**src/rtl/ifetch_ctrl.sv**
```systemverilog
// Instruction-fetch sequencer: owns the PC, reads a combinational ROM with an
// optional wait-state count and hands {pc, instr} to decode over valid/ready.
module ifetch_ctrl #(
    parameter logic [31:0] RESET_PC    = 32'h0000_0000,
    parameter int unsigned WAIT_STATES = 0
) (
    input  logic        clk,
    input  logic        reset,
    output logic [31:0] rom_addr,
    input  logic [31:0] rom_rdata,
    output logic        out_valid,
    input  logic        out_ready,
    output logic [31:0] out_pc,
    output logic [31:0] out_instr,
    input  logic        redirect_valid,
    input  logic [31:0] redirect_pc
);

    localparam logic [3:0] WAIT_INIT = 4'(WAIT_STATES);

    logic [31:0] pc_r;
    logic [3:0]  wait_cnt_r;
    logic        out_valid_r;
    logic [31:0] out_pc_r;
    logic [31:0] out_instr_r;

    logic [31:0] pc_nxt_s;
    logic [3:0]  wait_cnt_nxt_s;
    logic        out_valid_nxt_s;
    logic [31:0] out_pc_nxt_s;
    logic [31:0] out_instr_nxt_s;
    logic        slot_free_s;

    assign slot_free_s = ~out_valid_r | out_ready;

    // Next-state selection: redirect beats the wait countdown, which beats capture/stall.
    always_comb begin
        pc_nxt_s        = pc_r;
        wait_cnt_nxt_s  = wait_cnt_r;
        out_valid_nxt_s = out_valid_r;
        out_pc_nxt_s    = out_pc_r;
        out_instr_nxt_s = out_instr_r;
        if (redirect_valid) begin
            // A held word is dropped even if decode accepts it this cycle.
            pc_nxt_s        = {redirect_pc[31:2], 2'b00};
            out_valid_nxt_s = 1'b0;
            wait_cnt_nxt_s  = WAIT_INIT;
        end else if (wait_cnt_r != 4'd0) begin
            // Countdown keeps running during a downstream stall (prefetch overlap).
            wait_cnt_nxt_s  = wait_cnt_r - 4'd1;
            if (out_valid_r && out_ready) begin
                out_valid_nxt_s = 1'b0;
            end else begin
                out_valid_nxt_s = out_valid_r;
            end
        end else if (slot_free_s) begin
            out_instr_nxt_s = rom_rdata;
            out_pc_nxt_s    = pc_r;
            out_valid_nxt_s = 1'b1;
            pc_nxt_s        = pc_r + 32'd4;
            wait_cnt_nxt_s  = WAIT_INIT;
        end else begin
            pc_nxt_s        = pc_r;
        end
    end

    // State and output registers with synchronous reset taking priority.
    always_ff @(posedge clk) begin
        if (reset) begin
            pc_r        <= RESET_PC;
            wait_cnt_r  <= WAIT_INIT;
            out_valid_r <= 1'b0;
            out_pc_r    <= 32'h0000_0000;
            out_instr_r <= 32'h0000_0000;
        end else begin
            pc_r        <= pc_nxt_s;
            wait_cnt_r  <= wait_cnt_nxt_s;
            out_valid_r <= out_valid_nxt_s;
            out_pc_r    <= out_pc_nxt_s;
            out_instr_r <= out_instr_nxt_s;
        end
    end

    assign rom_addr  = pc_r;
    assign out_valid = out_valid_r;
    assign out_pc    = out_pc_r;
    assign out_instr = out_instr_r;

endmodule
```
**config.mk**
```make
export PLATFORM = ihp-sg13g2
export DESIGN_NAME = ifetch_ctrl
export DESIGN_NICKNAME = d
export VERILOG_FILES = /design/src/rtl/ifetch_ctrl.sv
export SDC_FILE = /design/constraint.sdc
export NUM_CORES = 1
export LEC_CHECK = 0
export ABC_CLOCK_PERIOD_IN_PS = 2870
export BUFFER_PORTS_ARGS = -buffer_cell sg13g2_buf_2
export CORE_ASPECT_RATIO = 0.8
export CORE_MARGIN = 30
export CORE_UTILIZATION = 40
export CTS_BUF_LIST = sg13g2_buf_8
export DETAILED_ROUTE_END_ITERATION = 8
export GPL_TIMING_DRIVEN = 0
export PLACE_DENSITY = 0.66
export SLEW_MARGIN = 20
export SYNTH_ARGS = -nofsm -noshare
export SYNTH_HDL_FRONTEND = slang
export SYNTH_SLANG_ARGS = --single-unit
```
**constraint.sdc**
```tcl
create_clock -name clk -period 2.87 [get_ports clk]
set_input_delay 0.287 -clock clk [delete_from_list [all_inputs] [get_ports clk]]
set_output_delay 0.287 -clock clk [all_outputs]
set_load 0.01 [all_outputs]
```
# After elaboration in Yosys (flattened, before gate mapping)
# Index checks and enable logic that the tools add are counted.
[op_classes]
addsub = 2
n_mul = 0
div = 0
magnitude_cmp = 0
eq_ne = 2
shift = 0
muxes = 8
bitwise_logic = 4
reduce_logical = 9
[ops]
columns = ["op", "n"]
rows = [
  ["$mux 32", 3],
  ["$add 32x3->32 const B", 1],
  ["$mux 4", 2],
  ["$reduce_and 2->1", 3],
  ["$reduce_bool 2->1", 2],
  ["$reduce_bool 4->1", 1],
  ["$sub 4x1->4 const B", 1],
  ["$mux 1", 3],
  ["$not 1->1", 3],
  ["$reduce_and 3->1", 1],
  ["$ne 2x1->1 const B", 1],
  ["$ne 2x2->1 const B", 1],
  ["$reduce_or 2->1", 1],
  ["$logic_and 1x1->1", 1],
  ["$or 1x1->1", 1],
]
[totals]
register_bits = 101
latchBits = 0
mem_bits_rw = 0
rom_bits = 0
input_bits = 68
elab_cells = 31
n_memories = 0

# Logic depth before layout (Yosys ltp)
# Gate-level depths: netlist (run 1).
[logic_depth]
word_depth = 5
mapped_depth = 8
mapped_depth_nobuf = 5

# Least setup slack after synthesis (run 1)
# No wires, ideal clock.
[synth_path]
kind = "register -> register"
from = "reg wait_cnt_r[0]"
to = "reg pc_r[29] (netlist: rom_addr[29])"
setup_time_ps = 126
arrival_ps = 1187
t_required_ps = 2744
slack_ps = 1557
stages_incl_launch_ff = 9
path_buffers = 3
synth_period_minus_slack_ps = 1313
path_cell_list = "dfrbpq_1 > or4_1 > buf_4 > nor4_2 > buf_8 > buf_16 > nand4_1 > mux2_1 > nor3_2"
[synth_between]
elab_chain_len = 3
[synth_lines]
columns = ["element", "line", "text"]
rows = [
  ["start: declaration", "22", "logic [3:0] wait_cnt_r;"],
  ["start signal: assignment", "77", "wait_cnt_r <= wait_cnt_nxt_s;"],
  ["$reduce_bool 4->1", "48", "end else if (wait_cnt_r != 4'd0) begin"],
  ["$ne 2x2->1 (no source line)", "--", ""],
  ["$reduce_and 2->1 (no source line)", "--", ""],
  ["end signal: assignment", "76", "pc_r <= pc_nxt_s;"],
  ["end: declaration", "21", "logic [31:0] pc_r;"],
]
# Every way passes these cells.
# A chain may end at the register's enable or synchronous reset.

# Worst setup path in the final report (run 1)
[layout_path]
from = "reg wait_cnt_r[0]"
to = "reg pc_r[14] (netlist: rom_addr[14])"
# Same word-level chain as after synthesis.

==> results of run 1 <==
## registers in the layout, indices dropped and copies added (netlist names)
register    cells
out_instr      32
out_pc         30
rom_addr       30
wait_cnt_r      4
out_valid       1
## routing by layer
| metal | up-vias | share of wire |
|---|---|---|
| Metal1 | 2464 | - |
| Metal2 | 2029 | 0.50 |
| Metal3 | 69 | 0.48 |
| Metal4 | 0 | 0.021 |
| Metal5 | - | 0 |
## power breakdown
group          internal [mW]  switching [mW]  total [mW]
registers               1.91          0.0351        1.94
clock network          0.448           0.357       0.805
logic                  0.123           0.160       0.282
## critical path, delay by kind of cell, from the launching register on
kind,cells,cell delay [ps]
buffers and inverters,5,770
flip-flops,1,220
multiplexers,1,150
AND/OR/NAND/NOR,4,660
## synth_stat cells
library cell,n,share of area
a21oi_1,73,0.074
a221oi_1,1,0.0016
and2_1,7,0.0071
and3_1,2,0.0028
and4_1,4,0.0065
buf_1,31,0.025
buf_16,1,0.0051
buf_2,11,0.011
buf_4,5,0.0081
buf_8,3,0.0079
dfrbpq_1,97,0.53
inv_1,9,0.0055
mux2_1,16,0.032
nand2_1,135,0.11
nand2b_1,4,0.0040
nand3_1,18,0.018
nand4_1,16,0.019
nor2_1,51,0.041
nor2b_1,14,0.014
nor3_1,20,0.020
nor3_2,4,0.0073
nor4_1,6,0.0073
nor4_2,3,0.0073
o21ai_1,12,0.012
or2_1,1,0.0010
or4_1,2,0.0032
tiehi,1,0.00081
tielo,1,0.00081
xnor2_1,6,0.0097
xor2_1,4,0.0065
## placed cells by master, fill, tap and decap left out, drive strengths merged
cell | Yosys | final
buf | 51 | 258
nand2 | 135 | 135
dfrbpq | 97 | 97
tiehi | 1 | 97
a21oi | 73 | 73
nor2 | 51 | 51
inv | 9 | 24
nor3 | 24 | 24
nand3 | 18 | 18
nand4 | 16 | 16
mux2 | 16 | 16
nor2b | 14 | 14
o21ai | 12 | 12
nor4 | 9 | 9
and2 | 7 | 7
xnor2 | 6 | 6
nand2b | 4 | 4
and4 | 4 | 4
xor2 | 4 | 4
tielo | 1 | 4
and3 | 2 | 2
or4 | 2 | 2
a221oi | 1 | 1
or2 | 1 | 1
## cell families after synthesis
kind of cell / share of synthesized area
xor+xnor: 0.0162
simple gates: 0.269
flops: 0.530
other cells: 0.00162
buf+inv: 0.0628
compound gates: 0.0877
mux: 0.0324
## cell type report
type | count | area [µm²] | share of cell area
Inverter | 9 | 49.0 | 0.00414
Sequential cell | 97 | 4750 | 0.402
Tie cell | 101 | 733 | 0.0620
Clock buffer | 17 | 401 | 0.0339
Clock inverter | 15 | 81.6 | 0.00690
Timing Repair Buffer | 190 | 1660 | 0.141
Buffer | 51 | 513 | 0.0434
Multi-Input combinational cell | 399 | 3630 | 0.307
## per-stage QoR
| stage | cells | area (µm²) | hold slack (ps) | utilization |
|---|---|---|---|---|
| finish | 879 | 11800 | 221 | 0.535 |
| global route | 879 | 11800 | 200 | 0.535 |
| global placement | 813 | 11100 | 286 | 0.502 |
| detailed placement | 847 | 11300 | 288 | 0.513 |
| CTS | 879 | 11800 | 204 | 0.535 |
| floorplan | 657 | 9680 | 287 | - |
## worst paths after layout
check / from / end / slack [ps] / cells after the start
worst max-delay path: wait_cnt_r[0]$_SDFFE_PP0P_ / rom_addr[14]$_SDFFE_PP0P_ / 930 / 10
worst min-delay path: rom_rdata[16] / out_instr[16]$_SDFFE_PP0P_ / 220 / 3
worst max register to register: wait_cnt_r[0]$_SDFFE_PP0P_ / rom_addr[14]$_SDFFE_PP0P_ / 930 / 10
worst min register to register: out_instr[24]$_SDFFE_PP0P_ / out_instr[24]$_SDFFE_PP0P_ / 290 / 2
==> impl_metrics.py, run 1 <==
metrics = {
    "global_route": {
        "grt_pass1_vias": 4897,
        "gr-total-overflow": 0,
        "globalRoutemetal2Util": 0.166,
        "antenna_found_initial": 0,
        "busiest_layer": "Metal2",
        "grtUsageTotal": 0.0719,
        "grt.metal4_usage": 0.000608,
        "grt_max_degree": 17,
        "grt_pass1_wl_mm": 35.0,
        "grt_use_metal3": 0.126,
    },
    "synth": {
        "avgSynthCellArea_um2": 16.1,
        "synth_area_mm2": 0.00896,
        "ys_ff_latch": 97,
        "yosysSeqAreaShare": 0.530,
        "postSynthCellCount": 558,
        "ys_warn_count": 1,
        "synthDistinctLibCells": 30,
    },
    "routing": {
        "firstDrtPassIters": 4,
        "postRouteAntennaNets": 0,
        "vias": 4562,
        "route.metal4.wl_um": 509,
        "route.detailed.drc": 0,
        "wl_per_cell_um": 27.2,
        "drt-total-wl_mm": 23.9,
        "drt-metal2-wl_mm": 12.0,
        "drt-initial-drc-count": 169,
        "wl_metal3_mm": 11.4,
        "vias_per_cell": 5.19,
    },
    "layout": {
        "n_fill_cell": 1292,
        "antenna-diode-count": 0,
        "num-nets-final": 934,
        "final_layout_size_suffix_gt1_frac": 0.228,
        "syn_to_final_growth_pct": 31.9,
    },
    "timing": {
        "slew_headroom": 0.843,
        "worstMarginPinSlew_ps": 394,
        "fin_crit_sh": 0.674,
        "fmax_mhz": 517,
        "setup_slack_ps": 934,
        "drv_fanout": 1,
        "rsz0062_at_grt": "no",
        "period_minus_slack_ps": 1940,
        "fin_setup_tns_ps": 0,
        "setup_violations": 0,
        "fin_skew_ps": 5.66,
        "final_max_slew_viol_count": 0,
        "hold_viol_final": 0,
    },
    "power": {
        "vdd_ir_drop_max_v": 0.00570,
        "power.total_mw": 3.03,
        "p_per_area_mw_per_mm2": 256,
        "leakage_nw": 699,
    },
    "worst_setup_path": {
        "cp.arrival_ps": 2030,
        "path_max_fanout": 8,
        "cpMaxStageDelayCell": "or4_1",
        "cp_cell_sequence": "or4_1, buf_4, nor4_2, buf_8, buf_1, buf_16, buf_1, nand3_1, mux2_1, nor3_1",
        "path_class": "reg -> reg",
        "required_ps": 2970,
        "timing.critical_path.mode_cell": "buf_1",
        "cp-end-kind": "flip-flop",
        "cp_slowest_stage_delay_ps": 230,
        "cp-start-kind": "flip-flop",
    },
    "clocking": {
        "cts_tree": "done",
        "insertion_delay_ps": 230,
        "cts_hold_buf": 0,
        "postCtsSetupRepairBufs": 0,
        "h-tree-depth": 4,
        "clkSlewWorstSetupHoldPaths_ps": 30,
        "clock-sinks": 97,
        "cts_root_buf": "buf_8",
        "cts.repair.resized": 0,
        "numCtsBuffers": 17,
        "clock_path_buffers": 2,
    },
    "floorplanning": {
        "die_w_um": 227,
        "dieArea_mm2": 0.0441,
        "taps": 0,
        "ios": 165,
        "start_util": 0.406,
        "design.core.area_mm2": 0.0221,
        "rows": 35,
        "die-height_um": 194,
    },
    "placement": {
        "gp_congestion": 0.574,
        "dp_hpwl_mm": 20.1,
        "dp_slack_ps": 967,
        "io_buffers": 156,
    },
    "hold_path": {
        "hp-class": "in -> reg",
    },
    "status": {
        "violations": "max-fanout violations",
        "status": "complete, but fails checks",
    },
    "flow_run": {
        "max-cap-violations": 0,
    },
}
No activity file was read; power rests on OpenSTA's default activity.
==> inputs of run 2 (changes only) <==
Settings changed: ABC_CLOCK_PERIOD_IN_PS 2870 to 1900.
Clock period 2.87 ns to 1.9 ns, I/O delays scaled along.
==> run 2 against run 1 <==
Against the previous run:
- the flow still finishes with violations (max-fanout violations)
- non-clock buffer count did not move
- total power rose by 51%
- clock skew barely moved
- register-to-register slack got worse by 800 ps
- utilization rose by 0.066 points
- sequential cell count did not move
- design area rose by 0.12%
- routed wire length rose by 0.42%
- maximum frequency rose by 9.8%
==> impl_metrics.py, run 2 (synthesis gave the netlist of run 1 again) <==
metrics = {
    "status": {
        "status": "complete, but fails checks",
        "violations": "max-fanout violations",
    },
    "clocking": {
        "clkSlewWorstSetupHoldPaths_ps": 30,
        "clock-sinks": 97,
        "numCtsBuffers": 17,
        "h-tree-depth": 4,
        "insertion_delay_ps": 230,
        "cts_root_buf": "buf_8",
        "cts_tree": "done",
        "clock_path_buffers": 2,
        "postCtsSetupRepairBufs": 0,
    },
    "timing": {
        "period_minus_slack_ps": 1760,
        "fmax_mhz": 567,
        "drv_fanout": 1,
        "slew_headroom": 0.875,
        "fin_skew_ps": 6.01,
        "hold_viol_final": 0,
        "setup_violations": 0,
        "rsz0062_at_grt": "no",
        "fin_setup_tns_ps": 0,
        "worstMarginPinSlew_ps": 314,
        "fin_crit_sh": 0.928,
        "final_max_slew_viol_count": 0,
    },
    "hold_path": {
        "min_from": "rom_rdata[16]",
        "holdPathEnd": "out_instr[16]$_SDFFE_PP0P_",
        "hp-class": "in -> reg",
        "hold_path_depth": 3,
    },
    "power": {
        "vdd_ir_drop_max_v": 0.00862,
        "p_per_area_mw_per_mm2": 387,
        "leakage_nw": 699,
    },
    "routing": {
        "drt-total-wl_mm": 24.0,
        "vias": 4579,
        "route.detailed.drc": 0,
        "vias_per_cell": 5.21,
        "postRouteAntennaNets": 0,
        "firstDrtPassIters": 4,
        "drt-initial-drc-count": 156,
        "wl_per_cell_um": 27.4,
    },
    "worst_setup_path": {
        "cp.arrival_ps": 1860,
        "r2r_start": "wait_cnt_r[0]$_SDFFE_PP0P_",
        "required_ps": 2000,
        "cp-end-kind": "flip-flop",
        "startpoint": "wait_cnt_r[0]$_SDFFE_PP0P_",
        "path_class": "reg -> reg",
        "rr_endpoint": "rom_addr[14]$_SDFFE_PP0P_",
        "reg2reg_slack_ps": 140,
        "cp-start-kind": "flip-flop",
        "reg2reg_depth": 10,
        "path_max_fanout": 8,
    },
    "floorplanning": {
        "rows": 35,
        "design.core.area_mm2": 0.0221,
        "die-height_um": 194,
        "taps": 0,
        "die_w_um": 227,
        "dieArea_mm2": 0.0441,
        "ios": 165,
        "start_util": 0.406,
    },
    "layout": {
        "final_common_cell": "buf_2",
        "largest_reg_flops": 32,
        "syn_to_final_growth_pct": 32.1,
        "n_fill_cell": 1287,
        "post_layout_nonfiller_instances": 879,
        "num-nets-final": 934,
        "antenna-diode-count": 0,
        "final_cell_mix": "169 x buf_2, 135 x nand2_1, 97 x dfrbpq_1, 97 x tiehi, 73 x a21oi_1",
        "final_layout_size_suffix_gt1_frac": 0.231,
    },
    "global_route": {
        "grt_pass1_vias": 4897,
        "grt_max_degree": 17,
        "antenna_found_initial": 0,
        "grt_pass1_wl_mm": 35.0,
        "gr-total-overflow": 0,
        "grtUsageTotal": 0.0719,
    },
    "placement": {
        "dp_cells": 847,
        "io_buffers": 156,
        "dp_hpwl_mm": 20.1,
        "gp_congestion": 0.574,
    },
    "flow_run": {
        "max-cap-violations": 0,
    },
}
run 2: through the flow:
| step | area (µm²) | setup slack [ps] | util | power, mW | hold slack, ps |
|---|---|---|---|---|---|
| floorplan | 9680 | 587 | - | 3.17 | 287 |
| global placement | 11100 | 440 | 0.502 | 3.36 | 286 |
| detailed placement | 11300 | -3.50 | 0.513 | 3.39 | 288 |
| CTS | 11800 | 4.21 | 0.535 | 4.61 | 107 |
| global route | 11800 | 1.54 | 0.536 | 4.74 | 103 |
| finish | 11800 | 136 | 0.536 | 4.58 | 124 |
run 2: area by class of cell:
type	count	area, µm²	share of cell area
Sequential cell	97	4750	0.401
Multi-Input combinational cell	399	3650	0.308
Timing Repair Buffer	190	1670	0.141
Tie cell	101	733	0.0619
Buffer	51	513	0.0434
Clock buffer	17	401	0.0339
Clock inverter	15	81.6	0.00690
Inverter	9	49.0	0.00414
run 2: timing repair:
action | in CTS | in global routing
pin swaps | 0 | 0
setup endpoints to repair | 3 | 11
hold buffers | 0 | 0
gates resized for setup | 1 | 2
run 2: worst max-delay path by stage:
stage                                  to  slack (ps)  depth (start not counted)
3_3_place_gp    rom_addr[29]$_SDFFE_PP0P_         440                          8
2_1_floorplan   rom_addr[29]$_SDFFE_PP0P_         590                          8
5_1_grt        out_instr[29]$_SDFFE_PP0P_           2                         10
3_5_place_dp    rom_addr[14]$_SDFFE_PP0P_          -3                         10
6_report        rom_addr[14]$_SDFFE_PP0P_         140                         10
4_1_cts        out_instr[29]$_SDFFE_PP0P_           4                         10
run 2: power breakdown:
group / internal, mW / switching (mW)
sequential: 2.88 / 0.0530
combinational: 0.185 / 0.242
clock: 0.676 / 0.541
total: 3.74 / 0.836
run 2: worst max-delay path, stage by stage (launching register included):
cell and delay [ps]:
dfrbpq_1 230, or4_1 230, buf_4 100, nor4_2 190, buf_8 130, buf_2 150, buf_16 110, buf_2 130
nand3_1 120, mux2_1 150, nor3_1 100
run 2: layer usage:
layer   global-route usage  wire [µm]
Metal5                   0          0
Metal4            0.000608        386
Metal3               0.126      11500
Metal2               0.166      12200
==> inputs of run 3 (changes only) <==
--- a/config.mk
+++ b/config.mk
@@ -10,3 +10,2 @@
 export CORE_ASPECT_RATIO = 0.8
-export CORE_MARGIN = 30
 export CORE_UTILIZATION = 40
@@ -16,2 +15,3 @@
 export PLACE_DENSITY = 0.66
+export RECOVER_POWER = 100
 export SLEW_MARGIN = 20
==> constraint.sdc (replaced) <==
create_clock -name clk -period 1.9 [get_ports clk]
set_input_delay 0.38 -clock clk [delete_from_list [all_inputs] [get_ports clk]]
set_output_delay 0.38 -clock clk [all_outputs]
set_load 0.01 [all_outputs]
==> run 3 against run 2 <==
Against the previous run:
- the run still ends with max-fanout violations unresolved
- global-route usage rose by 1.5 points
- combinational power fell by 7.0%
- count of clock-buffer cells in the layout did not move
- utilization fell by 0.93 points
- critical endpoint unchanged
- largest cell class unchanged
- highest routed layer unchanged
==> impl_metrics.py, run 3 (synthesis gave the netlist of run 1 again) <==
metrics = {
    "status": {
        "status": "complete, but fails checks",
        "violations": "max-fanout violations",
    },
    "global_route": {
        "antenna_found_initial": 0,
        "grt_pass1_vias": 4881,
        "grt_max_degree": 17,
        "grt_pass1_wl_mm": 33.4,
        "grtUsageTotal": 0.0868,
        "gr-total-overflow": 0,
    },
    "routing": {
        "vias_per_cell": 5.22,
        "vias": 4601,
        "drt-total-wl_mm": 22.0,
        "route.detailed.drc": 0,
        "postRouteAntennaNets": 0,
        "firstDrtPassIters": 4,
        "drt-initial-drc-count": 246,
        "wl_per_cell_um": 24.9,
    },
    "worst_setup_path": {
        "cp_slowest_stage_delay_ps": 230,
        "reg2reg_depth": 10,
        "cp-start-kind": "flip-flop",
        "cp-end-kind": "flip-flop",
        "cpMaxStageDelayCell": "dfrbpq_1",
        "reg2reg_slack_ps": 170,
        "timing.critical_path.mode_cell": "buf_2",
        "path_max_fanout": 8,
        "cp.arrival_ps": 1830,
        "path_delay_family": "simple AND/OR/NAND/NOR gates",
        "rr_endpoint": "rom_addr[14]$_SDFFE_PP0P_",
        "path_class": "reg -> reg",
        "crit_buf_inv": 5,
        "cp_cell_sequence": "or4_1, buf_4, nor4_2, buf_8, buf_2, buf_16, buf_2, nand3_1, mux2_1, nor3_1",
        "required_ps": 2000,
        "r2r_start": "wait_cnt_r[0]$_SDFFE_PP0P_",
    },
    "power": {
        "power.total_mw": 4.55,
        "vdd_ir_drop_max_v": 0.00627,
        "p_clk_frac": 0.268,
        "combinationalPowerShare": 0.087,
        "leakage_nw": 689,
        "p_seq_frac": 0.645,
        "netSwitchingPower_uw": 828,
        "p_int_mw": 3.72,
        "p_per_area_mw_per_mm2": 391,
        "swShare": 0.182,
    },
    "layout": {
        "multiInputGateArea_mm2": 0.00361,
        "final_layout_size_suffix_gt1_frac": 0.111,
        "antenna-diode-count": 0,
        "regArea_mm2": 0.00475,
        "num-nets-final": 936,
        "final_cell_mix": "165 x buf_1, 135 x nand2_1, 97 x dfrbpq_1, 97 x tiehi, 73 x a21oi_1",
        "syn_to_final_growth_pct": 29.8,
        "n_fill_cell": 1360,
        "largest_reg_flops": 32,
        "final_common_cell": "buf_1",
    },
    "floorplanning": {
        "taps": 0,
        "rows": 35,
        "die_w_um": 202,
        "design.core.area_mm2": 0.0221,
        "dieArea_mm2": 0.0342,
        "start_util": 0.406,
        "die-height_um": 169,
        "ios": 165,
    },
    "timing": {
        "fin_crit_sh": 0.911,
        "fin_skew_ps": 14.5,
        "hold_viol_final": 0,
        "final_max_slew_viol_count": 0,
        "drv_fanout": 1,
        "fin_setup_tns_ps": 0,
        "period_minus_slack_ps": 1730,
        "setup_violations": 0,
        "fmax_mhz": 578,
        "slew_headroom": 0.854,
        "rsz0062_at_grt": "no",
        "worstMarginPinSlew_ps": 366,
    },
    "clocking": {
        "clock-sinks": 97,
        "clock_path_buffers": 2,
        "cts_hold_buf": 0,
        "cts_tree": "done",
        "h-tree-depth": 4,
        "clkSlewWorstSetupHoldPaths_ps": 30,
        "numCtsBuffers": 17,
        "cts_root_buf": "buf_8",
        "insertion_delay_ps": 240,
    },
    "placement": {
        "dp_hpwl_mm": 18.1,
        "io_buffers": 156,
        "gp_congestion": 0.552,
    },
    "hold_path": {
        "hold_path_depth": 2,
        "holdPathEnd": "out_pc[26]$_SDFFE_PP0P_",
        "min_from": "out_pc[26]$_SDFFE_PP0P_",
        "hp-class": "reg -> reg",
    },
    "flow_run": {
        "max-cap-violations": 0,
    },
}
==> run 3: cell types whose count changed in the layout (fill, tap and decap cells not counted), moves of 2 or more <==
cell / previous run / this run
buf_1: 63 / 165
buf_2: 169 / 70
nor3_1: 20 / 23
nor3_2: 4 / 1
buf_4: 5 / 3
==> run 3: power by group through the flow <==
stage                     registers (mW)  clock network, mW  logic, mW
after detailed placement            2.96                  0      0.421
final                               2.94               1.22      0.397
after CTS                           2.94               1.25      0.423
after global placement              2.96                  0      0.397
after global routing                2.94               1.32      0.445
after floorplan                     2.97                  0      0.199
==> run 3: layout make-up <==
type	count	share of cell area
Clock inverter	15	0.00702
Buffer	51	0.0424
Clock buffer	17	0.0345
Multi-Input combinational cell	399	0.310
Timing Repair Buffer	192	0.130
Inverter	9	0.00421
Tie cell	101	0.0630
Sequential cell	97	0.408
==> run 3: per-stage QoR <==
step	instance area, µm²	std cells	setup WS, ps	util	hold slack, ps
floorplan	9680	657	587	-	287
global placement	11100	813	442	0.502	285
detailed placement	11300	847	15.1	0.513	288
CTS	11800	879	11.6	0.535	294
global route	11600	881	64.7	0.527	267
finish	11600	881	169	0.527	291
==> run 3: worst max path at each step <==
stage | to | depth (start not counted) | slack (ps) | start
after global routing | out_instr[27]$_SDFFE_PP0P_ | 10 | 60 | wait_cnt_r[0]$_SDFFE_PP0P_
after detailed placement | rom_addr[14]$_SDFFE_PP0P_ | 10 | 20 | out_ready
after CTS | rom_addr[14]$_SDFFE_PP0P_ | 10 | 10 | wait_cnt_r[0]$_SDFFE_PP0P_
after global placement | rom_addr[29]$_SDFFE_PP0P_ | 8 | 440 | out_ready
after floorplan | rom_addr[29]$_SDFFE_PP0P_ | 8 | 590 | wait_cnt_r[0]$_SDFFE_PP0P_
final | rom_addr[14]$_SDFFE_PP0P_ | 10 | 170 | wait_cnt_r[0]$_SDFFE_PP0P_
==> run 3: tightest hold or removal path: cells and delay by family, from the launching register on <==
| kind | cells | cell delay (ps) |
|---|---|---|
| simple gates | 1 | 30 |
| flops | 1 | 170 |
| compound gates | 1 | 50 |
==> run 3: per-layer routing <==
layer | up-vias | GRT usage | wire length [µm]
Metal2 | 2064 | 0.202 | 11000
Metal4 | 0 | 0.00225 | 530
Metal3 | 76 | 0.149 | 10400
Metal1 | 2461 | - | -
Metal5 | - | 0 | 0
==> run 3: timing repair <==
action / in CTS / in global routing
endpoints found under the setup margin: 0 / 16
resized for setup: 0 / 3
setup buffers: 0 / 2
